The PDK used here is ASAP7 with modified .lib files: the timing, capacitance and power values were changed, while the .lef, .gds and wire RC files are unchanged. All results below are for the modified .lib, and differ from what the original PDK gives.

[src/rtl/ex_mem_if.sv]
// EX/MEM pipeline register bus: EX-side inputs, hazard controls and registered MEM-side outputs.
// The master modport belongs to the upstream EX stage. The slave modport is the EX/MEM register itself.
interface ex_mem_if #(
  parameter int WIDTH = 32
);
  logic             stall;
  logic             flush;
  logic             valid_in;
  logic [WIDTH-1:0] alu_in;
  logic [WIDTH-1:0] bbus_in;
  logic [WIDTH-1:0] dsel_in;
  logic             storeValIn;
  logic             loadValIn;
  logic             setValIn;
  logic [1:0]       setValTypeIn;
  logic             z_in;
  logic             n_in;
  logic             v_in;

  logic             valid_out;
  logic [WIDTH-1:0] dout;
  logic [WIDTH-1:0] bbus_out;
  logic [WIDTH-1:0] dSelOut;
  logic             storeValOut;
  logic             loadValOut;

  modport master (
    output stall, flush, valid_in, alu_in, bbus_in, dsel_in,
           storeValIn, loadValIn, setValIn, setValTypeIn, z_in, n_in, v_in,
    input  valid_out, dout, bbus_out, dSelOut, storeValOut, loadValOut
  );

  modport slave (
    input  stall, flush, valid_in, alu_in, bbus_in, dsel_in,
           storeValIn, loadValIn, setValIn, setValTypeIn, z_in, n_in, v_in,
    output valid_out, dout, bbus_out, dSelOut, storeValOut, loadValOut
  );
endinterface

[src/rtl/ex_mem.sv]
// EX/MEM pipeline register with set-instruction resolution, stall/flush and valid tracking.
// Defining EX_MEM_PERF_EN adds the bubble_cnt and stall_cnt performance counters.
module ex_mem #(
  parameter int WIDTH = 32
) (
  input  logic        clk,
  input  logic        rst_n,
  ex_mem_if.slave     bus
`ifdef EX_MEM_PERF_EN
  ,
  output logic [31:0] bubble_cnt,
  output logic [31:0] stall_cnt
`endif
);

  logic             set_cond;
  logic             use_set;
  logic [WIDTH-1:0] dout_next;

  // Set condition from the ALU flags. Loads and stores need the ALU result as an address, so they suppress the set.
  always_comb begin
    set_cond = 1'b0;
    case (bus.setValTypeIn)
      2'b00:   set_cond = bus.n_in ^ bus.v_in;
      2'b01:   set_cond = (bus.n_in ^ bus.v_in) | bus.z_in;
      2'b10:   set_cond = bus.z_in;
      default: set_cond = ~bus.z_in;
    endcase
    use_set   = bus.setValIn & ~bus.storeValIn & ~bus.loadValIn;
    dout_next = use_set ? {{(WIDTH-1){1'b0}}, set_cond} : bus.alu_in;
  end

  always_ff @(posedge clk or negedge rst_n) begin
    if (!rst_n) begin
      bus.valid_out   <= 1'b0;
      bus.dout        <= '0;
      bus.bbus_out    <= '0;
      bus.dSelOut     <= '0;
      bus.storeValOut <= 1'b0;
      bus.loadValOut  <= 1'b0;
    end else if (bus.flush) begin
      bus.valid_out   <= 1'b0;
      bus.dout        <= '0;
      bus.bbus_out    <= '0;
      bus.dSelOut     <= '0;
      bus.storeValOut <= 1'b0;
      bus.loadValOut  <= 1'b0;
    end else if (!bus.stall) begin
      // An invalid slot must never write a register or touch memory.
      bus.valid_out   <= bus.valid_in;
      bus.dout        <= dout_next;
      bus.bbus_out    <= bus.bbus_in;
      bus.dSelOut     <= bus.valid_in ? bus.dsel_in : '0;
      bus.storeValOut <= bus.valid_in & bus.storeValIn;
      bus.loadValOut  <= bus.valid_in & bus.loadValIn;
    end
  end

`ifdef EX_MEM_PERF_EN
  // A bubble is either a flush or a load of an empty EX slot. Both counters wrap naturally.
  always_ff @(posedge clk or negedge rst_n) begin
    if (!rst_n) begin
      bubble_cnt <= '0;
      stall_cnt  <= '0;
    end else begin
      if (bus.flush || (!bus.stall && !bus.valid_in)) begin
        bubble_cnt <= bubble_cnt + 32'd1;
      end
      if (bus.stall && !bus.flush) begin
        stall_cnt <= stall_cnt + 32'd1;
      end
    end
  end
`endif

endmodule

[src/flat_wrapper.sv]
// flat-port wrapper written by rule: the top's interface ports become plain ports
module ex_mem_flat 
#(
  parameter int WIDTH = 32
)
  (clk, rst_n, bus_stall, bus_flush, bus_valid_in, bus_alu_in, bus_bbus_in, bus_dsel_in, bus_storeValIn, bus_loadValIn, bus_setValIn, bus_setValTypeIn, bus_z_in, bus_n_in, bus_v_in, bus_valid_out, bus_dout, bus_bbus_out, bus_dSelOut, bus_storeValOut, bus_loadValOut);
  ex_mem_if #(.WIDTH(WIDTH)) bus_i ();
  input  logic clk;
  input  logic rst_n;
  input wire logic [$bits(bus_i.stall)-1:0] bus_stall;
  input wire logic [$bits(bus_i.flush)-1:0] bus_flush;
  input wire logic [$bits(bus_i.valid_in)-1:0] bus_valid_in;
  input wire logic [$bits(bus_i.alu_in)-1:0] bus_alu_in;
  input wire logic [$bits(bus_i.bbus_in)-1:0] bus_bbus_in;
  input wire logic [$bits(bus_i.dsel_in)-1:0] bus_dsel_in;
  input wire logic [$bits(bus_i.storeValIn)-1:0] bus_storeValIn;
  input wire logic [$bits(bus_i.loadValIn)-1:0] bus_loadValIn;
  input wire logic [$bits(bus_i.setValIn)-1:0] bus_setValIn;
  input wire logic [$bits(bus_i.setValTypeIn)-1:0] bus_setValTypeIn;
  input wire logic [$bits(bus_i.z_in)-1:0] bus_z_in;
  input wire logic [$bits(bus_i.n_in)-1:0] bus_n_in;
  input wire logic [$bits(bus_i.v_in)-1:0] bus_v_in;
  output wire logic [$bits(bus_i.valid_out)-1:0] bus_valid_out;
  output wire logic [$bits(bus_i.dout)-1:0] bus_dout;
  output wire logic [$bits(bus_i.bbus_out)-1:0] bus_bbus_out;
  output wire logic [$bits(bus_i.dSelOut)-1:0] bus_dSelOut;
  output wire logic [$bits(bus_i.storeValOut)-1:0] bus_storeValOut;
  output wire logic [$bits(bus_i.loadValOut)-1:0] bus_loadValOut;
  assign bus_i.stall = bus_stall;
  assign bus_i.flush = bus_flush;
  assign bus_i.valid_in = bus_valid_in;
  assign bus_i.alu_in = bus_alu_in;
  assign bus_i.bbus_in = bus_bbus_in;
  assign bus_i.dsel_in = bus_dsel_in;
  assign bus_i.storeValIn = bus_storeValIn;
  assign bus_i.loadValIn = bus_loadValIn;
  assign bus_i.setValIn = bus_setValIn;
  assign bus_i.setValTypeIn = bus_setValTypeIn;
  assign bus_i.z_in = bus_z_in;
  assign bus_i.n_in = bus_n_in;
  assign bus_i.v_in = bus_v_in;
  assign bus_valid_out = bus_i.valid_out;
  assign bus_dout = bus_i.dout;
  assign bus_bbus_out = bus_i.bbus_out;
  assign bus_dSelOut = bus_i.dSelOut;
  assign bus_storeValOut = bus_i.storeValOut;
  assign bus_loadValOut = bus_i.loadValOut;
  ex_mem #(.WIDTH(WIDTH)) u_core (.clk(clk), .rst_n(rst_n), .bus(bus_i));
endmodule
[config.mk]
export PLATFORM = asap7
export DESIGN_NAME = ex_mem_flat
export DESIGN_NICKNAME = d
export VERILOG_FILES = /design/src/rtl/ex_mem_if.sv /design/src/rtl/ex_mem.sv /design/src/flat_wrapper.sv
export SDC_FILE = /design/constraint.sdc
export NUM_CORES = 1
export LEC_CHECK = 0
export ABC_AREA = 1
export ABC_CLOCK_PERIOD_IN_PS = 130
export BUFFER_PORTS_ARGS = -buffer_cell BUFx2_ASAP7_75t_R
export CAP_MARGIN = 40
export CORE_MARGIN = 3
export CORE_UTILIZATION = 50
export CORNER = TC
export CTS_BUF_LIST = BUFx4_ASAP7_75t_R BUFx8_ASAP7_75t_R
export CTS_CLUSTER_DIAMETER = 8
export CTS_CLUSTER_SIZE = 30
export DETAILED_ROUTE_END_ITERATION = 16
export HOLD_SLACK_MARGIN = 10.0
export PLACE_DENSITY_LB_ADDON = 0.2
export SLEW_MARGIN = 20
export SYNTH_ARGS = -nofsm -noshare
export SYNTH_HDL_FRONTEND = slang
export SYNTH_SLANG_ARGS = --single-unit
export TC_NLDM_LIB_FILES = /design/modified/asap7sc7p5t_AO_RVT_TT_nldm_211120.lib /design/modified/asap7sc7p5t_INVBUF_RVT_TT_nldm_220122.lib /design/modified/asap7sc7p5t_OA_RVT_TT_nldm_211120.lib /design/modified/asap7sc7p5t_SIMPLE_RVT_TT_nldm_211120.lib /design/modified/asap7sc7p5t_SEQ_RVT_TT_nldm_220123.lib
[constraint.sdc]
# times in ps, capacitances in fF
create_clock -name clk -period 130 [get_ports clk]
set_input_delay 19.5 -clock clk [delete_from_list [all_inputs] [get_ports clk]]
set_output_delay 19.5 -clock clk [all_outputs]
set_load 1 [all_outputs]
[asap7_excerpts/config.mk]
# Some lines of asap7/config.mk
# A value set with ?= is a default, which the design's own settings replace.
export DONT_USE_CELLS          = *x1p*_ASAP7* *xp*_ASAP7*
export DONT_USE_CELLS          += SDF* ICG*
export MIN_ROUTING_LAYER       ?= M2
export MIN_CLK_ROUTING_LAYER   ?= M4
export MAX_ROUTING_LAYER       ?= M7
[asap7_excerpts/tech.lef]
# Some lines of asap7/lef/asap7_tech_1x_201209.lef
LAYER M1
  TYPE ROUTING ;
  DIRECTION VERTICAL ;
  PITCH 0.036 ;
  WIDTH 0.018 ;
END M1
LAYER M2
  TYPE ROUTING ;
  DIRECTION HORIZONTAL ;
  WIDTH 0.018 ;
  PITCH 0.045 0.036 ;
END M2
LAYER M3
  TYPE ROUTING ;
  DIRECTION VERTICAL ;
  PITCH 0.036 ;
  WIDTH 0.018 ;
END M3
LAYER M4
  TYPE ROUTING ;
  DIRECTION HORIZONTAL ;
  PITCH 0.048 ;
  WIDTH 0.024 ;
END M4
LAYER M5
  TYPE ROUTING ;
  DIRECTION VERTICAL ;
  PITCH 0.048 ;
  WIDTH 0.024 ;
END M5
LAYER M6
  TYPE ROUTING ;
  DIRECTION HORIZONTAL ;
  PITCH 0.064 ;
  WIDTH 0.032 ;
END M6
LAYER M7
  TYPE ROUTING ;
  DIRECTION VERTICAL ;
  PITCH 0.064 ;
  WIDTH 0.032 ;
  TYPE ROUTING ;
  DIRECTION VERTICAL ;
END M7
# Some lines of asap7/lef/asap7sc7p5t_28_R_1x_220121a.lef
SITE asap7sc7p5t
  CLASS CORE ;
  SIZE 0.054 BY 0.270 ;
END asap7sc7p5t
[asap7_excerpts/setRC.tcl]
# Some lines of asap7/setRC.tcl
# kohm/um and fF/um, for estimates until the routed wires are extracted.
set_layer_rc -layer M2 -resistance 4.62311E-02 -capacitance 1.84542E-01
set_layer_rc -layer M3 -resistance 3.63251E-02 -capacitance 1.53955E-01
set_layer_rc -layer M4 -resistance 2.03083E-02 -capacitance 1.89434E-01
set_layer_rc -layer M5 -resistance 1.93005E-02 -capacitance 1.71593E-01
set_layer_rc -layer M6 -resistance 1.18619E-02 -capacitance 1.76146E-01
set_layer_rc -layer M7 -resistance 1.25311E-02 -capacitance 1.47030E-01
set_wire_rc -signal -resistance 3.23151E-02 -capacitance 1.73323E-01
set_wire_rc -clock -resistance 5.13971E-02 -capacitance 1.44549E-01
[asap7_excerpts/modified/cells.lib]
/* Modified .lib (not the original ASAP7 values) */
/* Excerpt of the modified library that the flow read. Cells: for some kinds of gate, the type with
   the most total area after synthesis of the first run. It also covers part of the worst setup path
   after layout of the first run. Some of that path's arcs have their delay table, with only the
   index points near the path's slews and loads. Further tables are examples, with their first few
   index points only. All files have the units and conditions of the first. Everything else is left
   out. */
/* /design/modified/asap7sc7p5t_AO_RVT_TT_nldm_211120.lib (modified) */
library (asap7sc7p5t_AO_RVT_TT_nldm_211120) {
  delay_model : table_lookup;
  capacitive_load_unit (1,ff);
  leakage_power_unit : "1pW";
  time_unit : "1ps";
  voltage_unit : "1V";
  nom_voltage : 0.7;
  lu_table_template (delay_template_7x7_x1) {
    variable_1 : input_net_transition;
    variable_2 : total_output_net_capacitance;
  }
  power_lut_template (power_template_7x7_x1) {
    variable_1 : input_transition_time;
    variable_2 : total_output_net_capacitance;
  }
  cell (AO22x1_ASAP7_75t_R) {
    area : 0.13122;
    leakage_power () {
      value : 82.2562;
    }
    pin (Y) {
      direction : output;
      function : "(A1 * A2) + (B1 * B2)";
      max_capacitance : 46.08;
      timing () {
        related_pin : "A1";
        timing_sense : positive_unate;
        timing_type : combinational;
        cell_rise (delay_template_7x7_x1) {
          index_1 ("5, 10");
          index_2 ("0.72, 1.44");
          values ( \
            "20.6275, 24.1501", \
            "21.7896, 25.3095" \
          );
        }
      }
      internal_power () {
        related_pin : "B2";
        when : "(!A1 * !A2 * B1)";
        rise_power (power_template_7x7_x1) {
          index_1 ("5, 10");
          index_2 ("0.72, 1.44");
          values ( \
            "0.111011, 0.115561", \
            "0.107984, 0.11207" \
          );
        }
      }
    }
    pin (A1) {
      direction : input;
      capacitance : 0.541265;
      rise_capacitance : 0.541265;
      fall_capacitance : 0.540467;
    }
    pin (A2) {
      direction : input;
      capacitance : 0.592435;
      rise_capacitance : 0.586176;
      fall_capacitance : 0.592435;
    }
    pin (B1) {
      direction : input;
      capacitance : 0.575551;
      rise_capacitance : 0.575551;
      fall_capacitance : 0.567804;
    }
    pin (B2) {
      direction : input;
      capacitance : 0.613991;
      rise_capacitance : 0.613991;
      fall_capacitance : 0.613697;
    }
  }
}
/* /design/modified/asap7sc7p5t_INVBUF_RVT_TT_nldm_220122.lib (modified) */
library (asap7sc7p5t_INVBUF_RVT_TT_nldm_211120) {
  lu_table_template (delay_template_7x7_x1) {
    variable_1 : input_net_transition;
    variable_2 : total_output_net_capacitance;
  }
  cell (BUFx3_ASAP7_75t_R) {
    area : 0.08748;
    leakage_power () {
      value : 208.729;
    }
    pin (Y) {
      direction : output;
      function : "A";
      max_capacitance : 92.16;
      timing () {
        related_pin : "A";
        timing_sense : positive_unate;
        timing_type : combinational;
        cell_rise (delay_template_7x7_x1) {
          index_1 ("10, 20, 40");
          index_2 ("1.44, 2.88, 5.76");
          values ( \
            "10.607, 12.0919, 14.7075", \
            "12.6476, 14.1178, 16.7158", \
            "15.8888, 17.4028, 20.0443" \
          );
        }
      }
    }
    pin (A) {
      direction : input;
      capacitance : 0.679957;
      rise_capacitance : 0.679957;
      fall_capacitance : 0.679931;
    }
  }
  cell (INVx1_ASAP7_75t_R) {
    area : 0.04374;
    leakage_power () {
      value : 30.1837;
    }
    pin (Y) {
      direction : output;
      function : "!A";
      max_capacitance : 46.08;
      timing () {
        related_pin : "A";
        timing_sense : negative_unate;
        timing_type : combinational;
        cell_rise (delay_template_7x7_x1) {
          index_1 ("20, 40, 80");
          index_2 ("1.44, 2.88, 5.76");
          values ( \
            "13.8944, 19.2598, 29.5363", \
            "18.8357, 25.6949, 36.3653", \
            "25.5922, 35.254, 49.4308" \
          );
        }
      }
    }
    pin (A) {
      direction : input;
      capacitance : 0.824504;
      rise_capacitance : 0.824504;
      fall_capacitance : 0.824131;
    }
  }
}
/* /design/modified/asap7sc7p5t_OA_RVT_TT_nldm_211120.lib (modified) */
library (asap7sc7p5t_OA_RVT_TT_nldm_211120) {
  lu_table_template (delay_template_7x7_x1) {
    variable_1 : input_net_transition;
    variable_2 : total_output_net_capacitance;
  }
  power_lut_template (power_template_7x7_x1) {
    variable_1 : input_transition_time;
    variable_2 : total_output_net_capacitance;
  }
  cell (OAI22x1_ASAP7_75t_R) {
    area : 0.1458;
    leakage_power () {
      value : 181.222;
    }
    pin (Y) {
      direction : output;
      function : "(!A1 * !A2) + (!B1 * !B2)";
      max_capacitance : 46.08;
      timing () {
        related_pin : "A1";
        timing_sense : negative_unate;
        timing_type : combinational;
        cell_rise (delay_template_7x7_x1) {
          index_1 ("5, 10");
          index_2 ("0.72, 1.44, 2.88");
          values ( \
            "7.02039, 9.03013, 12.9542", \
            "7.86733, 9.88305, 13.8392" \
          );
        }
      }
      internal_power () {
        related_pin : "B2";
        when : "(!A1 * A2 * !B1)";
        rise_power (power_template_7x7_x1) {
          index_1 ("5, 10, 20");
          index_2 ("0.72, 1.44, 2.88");
          values ( \
            "0.313962, 0.314647, 0.315921", \
            "0.308992, 0.309111, 0.312536", \
            "0.304805, 0.306459, 0.308591" \
          );
        }
      }
    }
    pin (A1) {
      direction : input;
      capacitance : 1.22011;
      rise_capacitance : 1.20181;
      fall_capacitance : 1.22011;
    }
    pin (A2) {
      direction : input;
      capacitance : 1.37735;
      rise_capacitance : 1.37735;
      fall_capacitance : 1.37517;
    }
    pin (B1) {
      direction : input;
      capacitance : 1.11577;
      rise_capacitance : 1.11386;
      fall_capacitance : 1.11577;
    }
    pin (B2) {
      direction : input;
      capacitance : 1.27884;
      rise_capacitance : 1.27884;
      fall_capacitance : 1.26118;
    }
  }
}
/* /design/modified/asap7sc7p5t_SIMPLE_RVT_TT_nldm_211120.lib (modified) */
library (asap7sc7p5t_SIMPLE_RVT_TT_nldm_211120) {
  lu_table_template (delay_template_7x7_x1) {
    variable_1 : input_net_transition;
    variable_2 : total_output_net_capacitance;
  }
  cell (AND3x1_ASAP7_75t_R) {
    area : 0.08748;
    leakage_power () {
      value : 68.5168;
    }
    pin (Y) {
      direction : output;
      function : "(A * B * C)";
      max_capacitance : 46.08;
      timing () {
        related_pin : "A";
        timing_sense : positive_unate;
        timing_type : combinational;
        cell_rise (delay_template_7x7_x1) {
          index_1 ("5, 10");
          index_2 ("0.72, 1.44, 2.88");
          values ( \
            "12.9229, 15.1545, 18.971", \
            "13.6874, 15.9469, 19.7196" \
          );
        }
      }
    }
    pin (A) {
      direction : input;
      capacitance : 0.636935;
      rise_capacitance : 0.63623;
      fall_capacitance : 0.636935;
    }
    pin (B) {
      direction : input;
      capacitance : 0.597256;
      rise_capacitance : 0.597256;
      fall_capacitance : 0.584389;
    }
    pin (C) {
      direction : input;
      capacitance : 0.596473;
      rise_capacitance : 0.596473;
      fall_capacitance : 0.582419;
    }
  }
  cell (NAND2x1_ASAP7_75t_R) {
    area : 0.08748;
    leakage_power () {
      value : 103.096;
    }
    pin (Y) {
      direction : output;
      function : "(!A) + (!B)";
      max_capacitance : 46.08;
      timing () {
        related_pin : "A";
        timing_sense : negative_unate;
        timing_type : combinational;
        cell_rise (delay_template_7x7_x1) {
          index_1 ("5, 10");
          index_2 ("0.72, 1.44");
          values ( \
            "7.78283, 10.006", \
            "9.06937, 11.3655" \
          );
        }
      }
    }
    pin (A) {
      direction : input;
      capacitance : 0.940674;
      rise_capacitance : 0.940674;
      fall_capacitance : 0.906272;
    }
    pin (B) {
      direction : input;
      capacitance : 0.940814;
      rise_capacitance : 0.939401;
      fall_capacitance : 0.940814;
    }
  }
  cell (NOR2x2_ASAP7_75t_R) {
    area : 0.1458;
    leakage_power () {
      value : 116.529;
    }
    pin (Y) {
      direction : output;
      function : "(!A * !B)";
      max_capacitance : 92.16;
      timing () {
        related_pin : "A";
        timing_sense : negative_unate;
        timing_type : combinational;
        cell_rise (delay_template_7x7_x1) {
          index_1 ("5, 10");
          index_2 ("1.44, 2.88");
          values ( \
            "7.44554, 9.72909", \
            "8.6362, 10.9345" \
          );
        }
      }
    }
    pin (A) {
      direction : input;
      capacitance : 1.79563;
      rise_capacitance : 1.73226;
      fall_capacitance : 1.79563;
    }
    pin (B) {
      direction : input;
      capacitance : 1.90727;
      rise_capacitance : 1.90727;
      fall_capacitance : 1.90047;
    }
  }
  cell (TIEHIx1_ASAP7_75t_R) {
    area : 0.04374;
    leakage_power () {
      value : 0.543636;
    }
    pin (H) {
      direction : output;
      function : "1";
    }
  }
  cell (XNOR2x2_ASAP7_75t_R) {
    area : 0.16038;
    leakage_power () {
      value : 210.518;
    }
    pin (Y) {
      direction : output;
      function : "(A * B) + (!A * !B)";
      max_capacitance : 92.16;
      timing () {
        related_pin : "A";
        timing_sense : positive_unate;
        timing_type : combinational;
        when : "B";
        cell_rise (delay_template_7x7_x1) {
          index_1 ("5, 10, 20");
          index_2 ("1.44, 2.88");
          values ( \
            "12.9596, 15.1467", \
            "13.6429, 15.8297", \
            "14.9733, 17.1529" \
          );
        }
      }
    }
    pin (A) {
      direction : input;
      capacitance : 1.07965;
      rise_capacitance : 1.07492;
      fall_capacitance : 1.07965;
    }
    pin (B) {
      direction : input;
      capacitance : 1.04379;
      rise_capacitance : 1.04379;
      fall_capacitance : 0.927705;
    }
  }
}
/* /design/modified/asap7sc7p5t_SEQ_RVT_TT_nldm_220123.lib (modified) */
library (asap7sc7p5t_SEQ_RVT_TT_nldm_220123) {
  lu_table_template (delay_template_7x7) {
    variable_1 : input_net_transition;
    variable_2 : total_output_net_capacitance;
  }
  power_lut_template (passive_power_template_7x1) {
    variable_1 : input_transition_time;
  }
  cell (DFFASRHQNx1_ASAP7_75t_R) {
    area : 0.37908;
    leakage_power () {
      value : 167.362;
    }
    pin (QN) {
      direction : output;
      function : "IQN";
      max_capacitance : 46.08;
      timing () {
        related_pin : "CLK";
        timing_sense : non_unate;
        timing_type : rising_edge;
        cell_fall (delay_template_7x7) {
          index_1 ("20, 40, 80");
          index_2 ("1.44, 2.88");
          values ( \
            "44.2518, 50.6143", \
            "48.2173, 54.5817", \
            "53.9701, 60.3363" \
          );
        }
      }
    }
    pin (CLK) {
      direction : input;
      capacitance : 0.490673;
      rise_capacitance : 0.490673;
      fall_capacitance : 0.488762;
      internal_power () {
        when : "(!D * !RESETN * !SETN * !QN)";
        rise_power (passive_power_template_7x1) {
          index_1 ("5, 10");
          values ( \
            "0.226962, 0.224492" \
          );
        }
      }
    }
    pin (D) {
      direction : input;
      capacitance : 0.59538;
      rise_capacitance : 0.59538;
      fall_capacitance : 0.59228;
    }
    pin (RESETN) {
      direction : input;
      capacitance : 0.784177;
      rise_capacitance : 0.784177;
      fall_capacitance : 0.781563;
    }
    pin (SETN) {
      direction : input;
      capacitance : 1.14422;
      rise_capacitance : 1.14187;
      fall_capacitance : 1.14422;
    }
    ff (IQN,IQNN) {
      clear : "!SETN";
      clocked_on : "CLK";
      next_state : "!D";
      preset : "!RESETN";
    }
  }
}
Results with the modified .lib:
# After elaboration in Yosys (flattened, before gate mapping)
# Cells that the tools add are included.
dict set report totals {
  mem_bits_ro 0
  ff_bits 99
  latchBits 0
  ram_bits 0
  output_inout_bits 99
  mem_count 0
}
dict set report op_classes {
  div_mod_pow 0
  n_bitwise 9
  shift 0
  eq_ne 3
  n_mul 0
  order_cmp 0
  reduce_logical 1
  n_addsub 0
  mux 15
}
# op n
set ops {}
lappend ops {{two-way mux 32 bit} 8}
lappend ops {{two-way mux 1 bit} 6}
lappend ops {{bitwise AND 1 bit} 4}
lappend ops {{NOT 1 bit} 3}
lappend ops {{one-hot mux 1 bit (3 select lines)} 1}
lappend ops {{== test 2 x 1 -> 1 bit, second input constant} 1}
lappend ops {{== test 2 bit, second input constant} 1}
lappend ops {{zero test 2 bit} 1}
lappend ops {{inequality test 2 x 1 -> 1 bit, second input constant} 1}
lappend ops {{OR 1 bit} 1}
lappend ops {{XOR 1 bit} 1}

# Logic depth before layout (Yosys ltp)
# Gate-level depths: netlist of the first run.
dict set report depth {
  depth_word 6
  mapped_depth 7
  ltp_nobuf 6
}

# Worst setup path after synthesis of the first run
# No wires, ideal clock.
dict set report synth_path {
  kind {input-to-reg}
  startpoint {input port bus_flush}
  endpoint {register, netlist name u_core.bus.bbus_out[10]}
  t_required_ps 116.8
  arrival_ps 86.7
  cell_stages 4
  slack_ps 30.1
  setup_ps 13.2
  cell_sequence {NOR2x1 > BUFx3 > BUFx3 > AO22x2}
}
dict set report synth_via {
  elab_chain_len 1
  word_cells_on_any_way 2
  cone_classes {eq/ne (1); mux (1)}
}
# item line
set synth_rtl {}
lappend synth_rtl {{from (decl)} flat_wrapper.sv:11} ;# input wire logic [$bits(bus_i.flush)-1:0] bus_flush;
lappend synth_rtl {{inequality test 2 x 1 -> 1 bit (no source line) / two-way mux 32 bit (equally long branches)} --}
# Several ways; a longest one is shown, not always the timed one.
# A chain may end at the register's enable or synchronous reset.

# Worst setup path after layout of the first run
dict set report layout_path {
  startpoint {register, netlist name u_core.bus.dSelOut[7]}
  endpoint {output port bus_dSelOut[7]}
}
# item line
set layout_rtl {}
lappend layout_rtl {{to (decl)} flat_wrapper.sv:26} ;# output wire logic [$bits(bus_i.dSelOut)-1:0] bus_dSelOut;
# No word-level cell between the ends.

# Use of the excerpt's cells after synthesis of the first run
# cell n total_area_um2
set synth_cell_usage {}
lappend synth_cell_usage {DFFASRHQNx1 99 37.529}
lappend synth_cell_usage {AO22x1 46 6.036}
lappend synth_cell_usage {OAI22x1 31 4.520}
lappend synth_cell_usage {INVx1 102 4.461}
lappend synth_cell_usage {NAND2x1 38 3.324}
lappend synth_cell_usage {BUFx3 19 1.662}
lappend synth_cell_usage {XNOR2x2 2 0.321}
lappend synth_cell_usage {AND3x1 2 0.175}
lappend synth_cell_usage {NOR2x2 1 0.146}
lappend synth_cell_usage {TIEHIx1 1 0.044}
lappend synth_cell_usage {{other types (8)} 32 4.243}
lappend synth_cell_usage {total 373 62.461}

# Slew, load and delay along the final worst setup path of the first run
# Loads are pin plus wire capacitance. Wire resistance can move a delay away from a plain table lookup.
dict set report layout_launch {
  kind {reg-to-output}
  launch_clock_arrival_ps 42.0
}
# cell pins edge_in_out wire_delay_in_ps in_slew_ps load_cap_fF cell_delay_ps
set layout_arcs {}
lappend layout_arcs {DFFASRHQNx1 CLK->QN rise->fall 0.0 20.7 1.74 45.6}
lappend layout_arcs {INVx1 A->Y fall->rise 0.3 21.4 1.97 16.2}
lappend layout_arcs {BUFx3 A->Y rise->rise 0.3 20.7 1.53 12.8}
dict set report layout_path_end {
  arrival_ps 117.4
  t_required_ps 110.5
  slack_ps -6.9
}

Results with the modified .lib:
==> results_dict.tcl, run 1 <==
set metrics [dict create \
    status "finished with violations" \
    violations "setup timing" \
    wl_m3_um 1290 \
    ir_drop_mv 11.9 \
    die_x_um 17.2 \
    multi_input_comb_area_um2 18.0 \
    min_period_ps 137 \
    postRouteAntennaNets 0 \
    setup_tns_ps -43.8 \
    setup_viol 24 \
    crit_type "flop to output port" \
    ys_warn_count 1 \
    die_h_um 17.2 \
    ys_ff_latch 99 \
    critPathTopFamily "flip-flops" \
    route.m4.wl_um 430 \
    port_buffers 207 \
    hold_viol_final 0 \
    rsz0062_at_grt "true" \
    syn_area_um2 62.5 \
    synth_area_leaders "DFFASRHQNx1 60%, AO22x1 9.7%, OAI22x1 7.2%" \
    layout_common_cells "317 x BUFx2, 180 x BUFx3, 102 x INVx1, 99 x DFFASRHQNx1, 99 x TIEHIx1" \
    num_vias 6591 \
    drc 0 \
    crit_required_ps 111 \
    powerDensity_nw_per_um2 14200 \
    utilization_pct 90.4 \
    drive_above_1_share_pct 56.6 \
    drv_slew 0 \
    max_freq_ghz 7.31 \
    fin_crit_sh_pct 105 \
    numCtsBuffers 9 \
    rows 40 \
    fin_skew_ps 0 \
    synth_cell_types 18 \
    maxSlewHeadroom_pct 85.0 \
    ys_seq_area_share_pct 60.1 \
    final.fill_count 353 \
    path_buf_inv 2 \
    insertion_delay_ps 41 \
    grt_pass1_vias 5828 \
    routabilityCongestion 0.562 \
    m2_length_um 686 \
    insertedDiodeCount 0 \
    start_kind "flop" \
    root_buffer "BUFx4" \
    areaGrowthSynthToFinish_pct 73.8 \
    cts_max_path_buffers 2 \
    via_per_inst 6.28 \
    dp_hpwl_um 1590 \
    post_drt_wl_per_cell_um 2.54 \
    synth_area_per_cell_um2 0.167 \
    final_common_cell "BUFx2" \
    yosys.area.top_type "DFFASRHQNx1" \
    dp.cells 754 \
    final_cell_count_no_fill 1050 \
    start_util_pct 52.0 \
    syn-instance-count 373 \
    cts_tree "done" \
    routed_wl_um 2670 \
    critical_path.max_fanout 2 \
    cp_cell_sequence "INVx1 > BUFx3" \
    slowest_delay_ps 46 \
    core-area_um2 120 \
    drt_first_pass_iters 4 \
    drtIter0Drc 151 \
    cts_num_sinks 99 \
    worstPathArrival_ps 117 \
    maxCapViolations 0 \
    final-seq-area_um2 37.5 \
    crit_path_top_delay_cell "DFFASRHQNx1" \
    grt-ovfl-total 0 \
    cts-htree-levels 3 \
    endpoint_kind "output port" \
    tightest_slew_ps 47.8 \
    die-area_um2 295 \
    grt_use_total_pct 9.09 \
    min_path_type "input pin to flop" \
    place_ws_ps 4.27 \
    netlist.area_leader.share_pct 60.1 \
    p_leak_uw 0.0779 \
    grt_max_degree 36 \
    grt_pass1_wl_um 3340 \
    path_clk_slew_ps 21 \
    fin_ws_ps -6.87 \
    holdWs_ps 11.9 \
    ios 208 \
    fin_nets 1074 \
]
-- repair_timing --
action / 4_1_cts / 5_1_grt
hold endpoints to repair: 121 / 20
resized for setup: 6 / 87
setup buffers: 34 / 43
hold buffers: 162 / 41
setup endpoints to repair: 39 / 97
-- cells in the mapped netlist --
cell         number
AND2x4            1
AND3x1            2
AO21x1            1
AO22x1           46
AO22x2           20
BUFx2             1
BUFx3            19
BUFx6f            4
DFFASRHQNx1      99
INVx1           102
INVx2             2
NAND2x1          38
NOR2x1            1
NOR2x2            1
OAI21x1           2
OAI22x1          31
TIEHIx1           1
XNOR2x2           2
-- routing by layer --
metal	up-vias	track usage [%]	part of all wire, %
M2	3447	15.1	26
M4	145	5.89	16
M7	-	0	0
M1	2277	-	-
M3	722	17.4	48
M5	0	6.55	9.7
M6	0	0.221	0
-- report_power, final --
group | total, µW | switching (µW) | leakage [µW] | internal, µW
Clock | 477 | 319 | 0.00151 | 158
Sequential | 556 | 24.7 | 0.00869 | 531
Combinational | 512 | 246 | 0.0677 | 266
Total | 1540 | 590 | 0.0779 | 954
-- registers in the layout, indices dropped and copies added (netlist names) --
name,cells
u_core.bus.bbus_out,32
u_core.bus.dSelOut,32
u_core.bus.dout,32
u_core.bus.loadValOut,1
u_core.bus.storeValOut,1
u_core.bus.valid_out,1
-- area by class of cell --
cell class	count	area share [%]
timing repair buffer	507	37.2
sequential	99	34.6
tap	80	2.15
clock buffer	11	1.03
inverter	104	4.22
multi-input combinational	145	16.6
clock inverter	5	0.282
tie	99	3.99
-- worst min-delay path, stage by stage --
cell and delay (ps):
BUFx2 10, BUFx2 10, BUFx2 10, NAND2x1 8
OAI22x1 5
-- logic make-up (layout without fill, tap and decap cells) --
kind of cell,count (synthesis),after routing,share of synthesized area [%]
other,1,99,0.0700
AO/OA/AOI/OAI,100,100,22.1
XOR/XNOR,2,2,0.514
flip-flops,99,99,60.1
buffers and inverters,128,627,11.0
AND/OR/NAND/NOR,43,43,6.21
-- metrics by stage --
stage / area (µm²) / power, µW
5_1_grt: 109 / 1590
4_1_cts: 101 / 1450
6_report: 109 / 1540
3_3_place_gp: 84.2 / 883
2_1_floorplan: 66.7 / 731
3_5_place_dp: 84.2 / 888
-- final timing paths --
kind / start / end / slack, ps / cells past startpoint
min in group asynchronous: rst_n / u_core.bus.bbus_out[28]$_DFFE_PN0P_ / 18 / 5
worst max-delay path: u_core.bus.dSelOut[7]$_DFFE_PN0P_ / bus_dSelOut[7] / -7 / 2
max in group asynchronous: rst_n / u_core.bus.dout[14]$_DFFE_PN0P_ / 85 / 5
worst min register to register: u_core.bus.dout[8]$_DFFE_PN0P_ / u_core.bus.dout[8]$_DFFE_PN0P_ / 42 / 1
worst max register to register: u_core.bus.bbus_out[19]$_DFFE_PN0P_ / u_core.bus.bbus_out[19]$_DFFE_PN0P_ / 21 / 4
worst min-delay path: bus_alu_in[9] / u_core.bus.dout[9]$_DFFE_PN0P_ / 12 / 5
(Power assumes the default switching activity.)
==> run 2, diff against run 1 <==
- CORE_MARGIN: 3 -> 0.75
- GPL_ROUTABILITY_DRIVEN: unset -> 0
Results with the modified .lib:
==> run 2 against run 1 <==
  * The run still ends with setup timing unresolved
  * Non-clock buffer count decreased by 28
  * Global-route usage rose by 3.4 points
  * Die area shrank 46%
  * Wire length shrank 28%
  * Total power shrank 1.9%
  * Count of clock-buffer cells in the layout did not move
  * Clock skew unchanged
  * Sequential share of layout area up 0.88 points
  * Setup slack better by 2.2 ps
  * Critical path depth unchanged
==> results_dict.tcl, run 2 (same netlist as run 1, synthesis figures left out) <==
set metrics [dict create \
    grt_pass1_vias 5637 \
    cts-htree-levels 3 \
    fin_skew_ps 0 \
    rsz0062_at_grt "true" \
    routed_wl_um 1910 \
    drc 0 \
    cp_cell_sequence "INVx1 > BUFx3" \
    layout_common_cells "339 x BUFx2, 132 x BUFx3, 102 x INVx1, 99 x DFFASRHQNx1, 99 x TIEHIx1" \
    final.fill_count 425 \
    violations "setup timing" \
    postRouteAntennaNets 0 \
    ir_drop_mv 13.7 \
    critical_path.max_fanout 2 \
    largestRegisters "u_core.bus.bbus_out: 32 flops, u_core.bus.dSelOut: 32 flops, u_core.bus.dout: 32 flops" \
    hold_viol_final 0 \
    drive_above_1_share_pct 55.3 \
    maxSlewHeadroom_pct 60.2 \
    utilization_pct 86.0 \
    root_buffer "BUFx4" \
    setup_tns_ps -10.7 \
    ios 208 \
    path_buf_inv 2 \
    fin_crit_sh_pct 104 \
    final_common_cell "BUFx2" \
    insertion_delay_ps 41 \
    slowest_delay_ps 45 \
    core-area_um2 123 \
    crit_required_ps 111 \
    fin_ws_ps -4.62 \
    grt_use_total_pct 12.5 \
    die_h_um 12.7 \
    crit_path_top_delay_cell "DFFASRHQNx1" \
    status "finished with violations" \
    min_path_type "input pin to flop" \
    cts_num_sinks 99 \
    setup_viol 7 \
    grt-ovfl-total 0 \
    cts_max_path_buffers 2 \
    dp_hpwl_um 1030 \
    place_ws_ps 7.77 \
    drv_slew 0 \
    die_x_um 12.7 \
    tightest_slew_ps 127 \
    drt_first_pass_iters 4 \
    start_util_pct 50.7 \
    min_period_ps 135 \
    via_per_inst 6.01 \
    critPathTopFamily "flip-flops" \
    areaGrowthSynthToFinish_pct 69.5 \
    p_leak_uw 0.0727 \
    p_total_uw 1520 \
    port_buffers 207 \
    worstPathArrival_ps 115 \
    powerDensity_nw_per_um2 14300 \
    crit_type "flop to output port" \
    path_clk_slew_ps 20 \
    die-area_um2 161 \
    start_kind "flop" \
    post_drt_wl_per_cell_um 1.87 \
    num_vias 6153 \
    fin_nets 1046 \
    max_freq_ghz 7.43 \
    maxCapViolations 0 \
    endpoint_kind "output port" \
    cts_tree "done" \
    grt_max_degree 100 \
    numCtsBuffers 9 \
    grt_pass1_wl_um 2620 \
    insertedDiodeCount 0 \
    rows 41 \
    drtIter0Drc 120 \
]
[run 2: cell types whose count changed in the layout (fill, tap and decap cells not counted)]
cell,change
BUFx2,+22
BUFx8,+2
BUFx10,+1
BUFx6f,-3
BUFx4,-2
INVx2,-1
BUFx3,-48
[run 2: worst reg2reg max path: cells and delay by family, from the launching register on]
family	cells	stage delay (ps)
AO/OA/AOI/OAI	1	22
buffers and inverters	2	28
flip-flops	1	44
[run 2: final timing paths]
path                                                    start                                  to  slack [ps]  cells after the start
max in group asynchronous                               rst_n     u_core.bus.dout[30]$_DFFE_PN0P_          69                      5
max reg2reg                u_core.bus.dSelOut[29]$_DFFE_PN0P_  u_core.bus.dSelOut[29]$_DFFE_PN0P_          26                      3
min reg2reg                   u_core.bus.dout[29]$_DFFE_PN0P_     u_core.bus.dout[29]$_DFFE_PN0P_          40                      1
min in group asynchronous                               rst_n  u_core.bus.bbus_out[8]$_DFFE_PN0P_          13                      5
min                                       bus_setValTypeIn[1]      u_core.bus.dout[0]$_DFFE_PN0P_          11                      6
max                        u_core.bus.dSelOut[13]$_DFFE_PN0P_                     bus_dSelOut[13]          -5                      2
[run 2: cell type report]
cell class	instances	area [µm²]	share of cell area [%]
repair buffers	479	37.5	35.5
inverters	104	4.58	4.32
clock buffers	11	1.27	1.20
multi-input cells	145	18.0	17.0
well taps	82	2.39	2.26
clock inverters	4	0.248	0.234
flip-flops and latches	99	37.5	35.4
tie cells	99	4.33	4.09
[run 2: what timing repair did]
item | CTS | global route
resized for setup | 2 | 66
hold buffers | 156 | 44
setup buffers | 12 | 45
hold endpoints to repair | 197 | 22
setup endpoints to repair | 14 | 86
cloned | 0 | 0
[run 2: report_power, final]
part           switching (µW)  total, µW  internal, µW
combinational             228        475           247
sequential               24.3        555           531
clock                     306        485           179
total                     559       1520           957
[run 2: through the flow]
stage          hold WS (ps)  cells  area [µm²]
2_1_floorplan          4.69    471        66.7
3_3_place_gp           35.5    751        83.8
3_5_place_dp           35.8    751        83.8
4_1_cts               -2.14    934        97.8
5_1_grt                11.3   1023         106
6_report               10.9   1023         106
[run 2: per-layer routing]
metal  wire length [µm]  GRT usage, %  vias to the layer above
M1                    -             -                     2220
M2                  555          24.6                     3186
M3                 1030          27.3                      607
M4                  231          4.61                      140
M5                   88          4.57                        0
M6                    0             0                        0
M7                    0             0                        -
==> run 3, diff against run 2 <==
- CORE_UTILIZATION: 50 -> 37
Results with the modified .lib:
==> run 3 against run 2 <==
  * The run now ends clean
  * Register-to-register slack got worse by 2 ps
  * Via count fell by 4.5%
  * Combinational power rose by 1%
  * Critical path depth did not move
  * Flip-flop and latch count did not move
  * Setup slack improved by 5.4 ps
  * Sequential power barely moved
  * Clock power rose by 2%
  * Count of clock-buffer cells in the layout did not move
  * Final area rose by 1.8%
  * Largest power group unchanged
==> results_dict.tcl, run 3 (same netlist as run 1, synthesis figures left out) <==
set metrics [dict create \
    drive_above_1_share_pct 55.7 \
    ios 208 \
    start_kind "flop" \
    port_buffers 207 \
    fin_crit_sh_pct 99.4 \
    fin_skew_ps 0 \
    p_int_uw 972 \
    max_freq_ghz 7.74 \
    num_vias 5877 \
    power_frac_comb_pct 31.3 \
    grt_pass1_wl_um 2540 \
    design_area_um2 108 \
    p_clk_share_pct 32.5 \
    start_util_pct 38.0 \
    die-area_um2 210 \
    root_buffer "BUFx4" \
    largestRegisters "u_core.bus.bbus_out: 32 flops, u_core.bus.dSelOut: 32 flops, u_core.bus.dout: 32 flops" \
    critical_path.max_fanout 2 \
    tightest_slew_ps 56.8 \
    setup_viol 0 \
    crit_required_ps 111 \
    maxSlewHeadroom_pct 82.2 \
    rows 47 \
    powerDensity_nw_per_um2 14200 \
    via_per_inst 5.62 \
    final_common_cell "BUFx2" \
    rsz0062_at_grt "true" \
    layout_common_cells "326 x BUFx2, 149 x BUFx3, 102 x INVx1, 99 x DFFASRHQNx1, 99 x TIEHIx1" \
    insertedDiodeCount 0 \
    postRouteAntennaNets 0 \
    drv_slew 0 \
    p_sw_uw 558 \
    insertion_delay_ps 41 \
    final.fill_count 785 \
    cts-htree-levels 3 \
    routed_wl_um 1670 \
    grt_max_degree 36 \
    cts_tree "done" \
    drtIter0Drc 89 \
    setup_tns_ps 0 \
    grt_use_total_pct 9.39 \
    post_drt_wl_per_cell_um 1.60 \
    min_path_type "input pin to asynchronous set/reset pin" \
    cts_max_path_buffers 2 \
    die_x_um 14.5 \
    grt_pass1_vias 5657 \
    min_period_ps 129 \
    drc 0 \
    fin_nets 1055 \
    die_h_um 14.5 \
    switching_share_pct 36.4 \
    drt_first_pass_iters 4 \
    status "complete, no violations" \
    core-area_um2 164 \
    crit_type "flop to output port" \
    fin_ws_ps 0.741 \
    grt-ovfl-total 0 \
    holdWs_ps 10.6 \
    placed_cell_area_um2 84.8 \
    seqPwrFrac_pct 36.2 \
    maxCapViolations 0 \
    ir_drop_mv 5.31 \
    p_total_uw 1530 \
    hold_viol_final 0 \
    areaGrowthSynthToFinish_pct 72.5 \
    numCtsBuffers 9 \
    worstPathArrival_ps 110 \
    dp_hpwl_um 1110 \
    cts_num_sinks 99 \
    endpoint_kind "output port" \
    path_clk_slew_ps 20 \
    p_leak_uw 0.0758 \
    place_ws_ps 2.97 \
]
## run 3: cell type report
type	instances	area (µm²)	share of cell area (%)
Clock buffer	11	1.27	1.18
Clock inverter	5	0.350	0.325
Inverter	104	4.58	4.25
Multi-Input combinational cell	145	18.0	16.7
Sequential cell	99	37.5	34.8
Tap cell	94	2.74	2.54
Tie cell	99	4.33	4.02
Timing Repair Buffer	488	39.0	36.2
## run 3: through the flow
stage / utilization (%) / std cells
after CTS: 61.2 / 970
after floorplan: - / 471
after global routing: 65.5 / 1045
after global placement: 51.6 / 765
final: 65.5 / 1045
after detailed placement: 51.6 / 765
## run 3: layer usage
layer / track usage [%] / vias to the layer above / share of wire (%) / wire length [µm]
M1: - / 2239 / - / -
M2: 19.5 / 3103 / 33 / 546
M3: 19.6 / 397 / 52 / 872
M4: 2.82 / 138 / 9.6 / 160
M5: 4.11 / 0 / 5.3 / 89
M6: 0 / 0 / 0 / 0
M7: 0 / - / 0 / 0
## run 3: timing repair
item | 4_1_cts | 5_1_grt
endpoints found under the setup margin | 28 | 95
resized for setup | 4 | 78
endpoints found under the hold margin | 112 | 18
hold buffers | 163 | 38
setup buffers | 26 | 37
## run 3: worst paths after layout
path / from / to / slack [ps] / cells past startpoint
max: u_core.bus.bbus_out[2]$_DFFE_PN0P_ / bus_bbus_out[2] / 0.7 / 2
min: rst_n / u_core.bus.dSelOut[18]$_DFFE_PN0P_ / 11 / 4
max reg2reg: u_core.bus.bbus_out[15]$_DFFE_PN0P_ / u_core.bus.bbus_out[15]$_DFFE_PN0P_ / 24 / 4
min reg2reg: u_core.bus.dout[13]$_DFFE_PN0P_ / u_core.bus.dout[13]$_DFFE_PN0P_ / 40 / 1
max in group asynchronous: rst_n / u_core.bus.bbus_out[24]$_DFFE_PN0P_ / 93 / 4
min in group clk: bus_alu_in[5] / u_core.bus.dout[5]$_DFFE_PN0P_ / 12 / 5
## run 3: critical path, stage by stage (launching register included)
cell and delay, ps:
DFFASRHQNx1 42, INVx1 15, BUFx3 12
## run 3: power groups by stage
stage               Clock [µW]  Combinational [µW]  Sequential [µW]
detailed placement           0                 315              569
finish                     497                 480              554
CTS                        506                 418              554
floorplan                    0                 164              567
global route               531                 503              555
global placement             0                 314              569
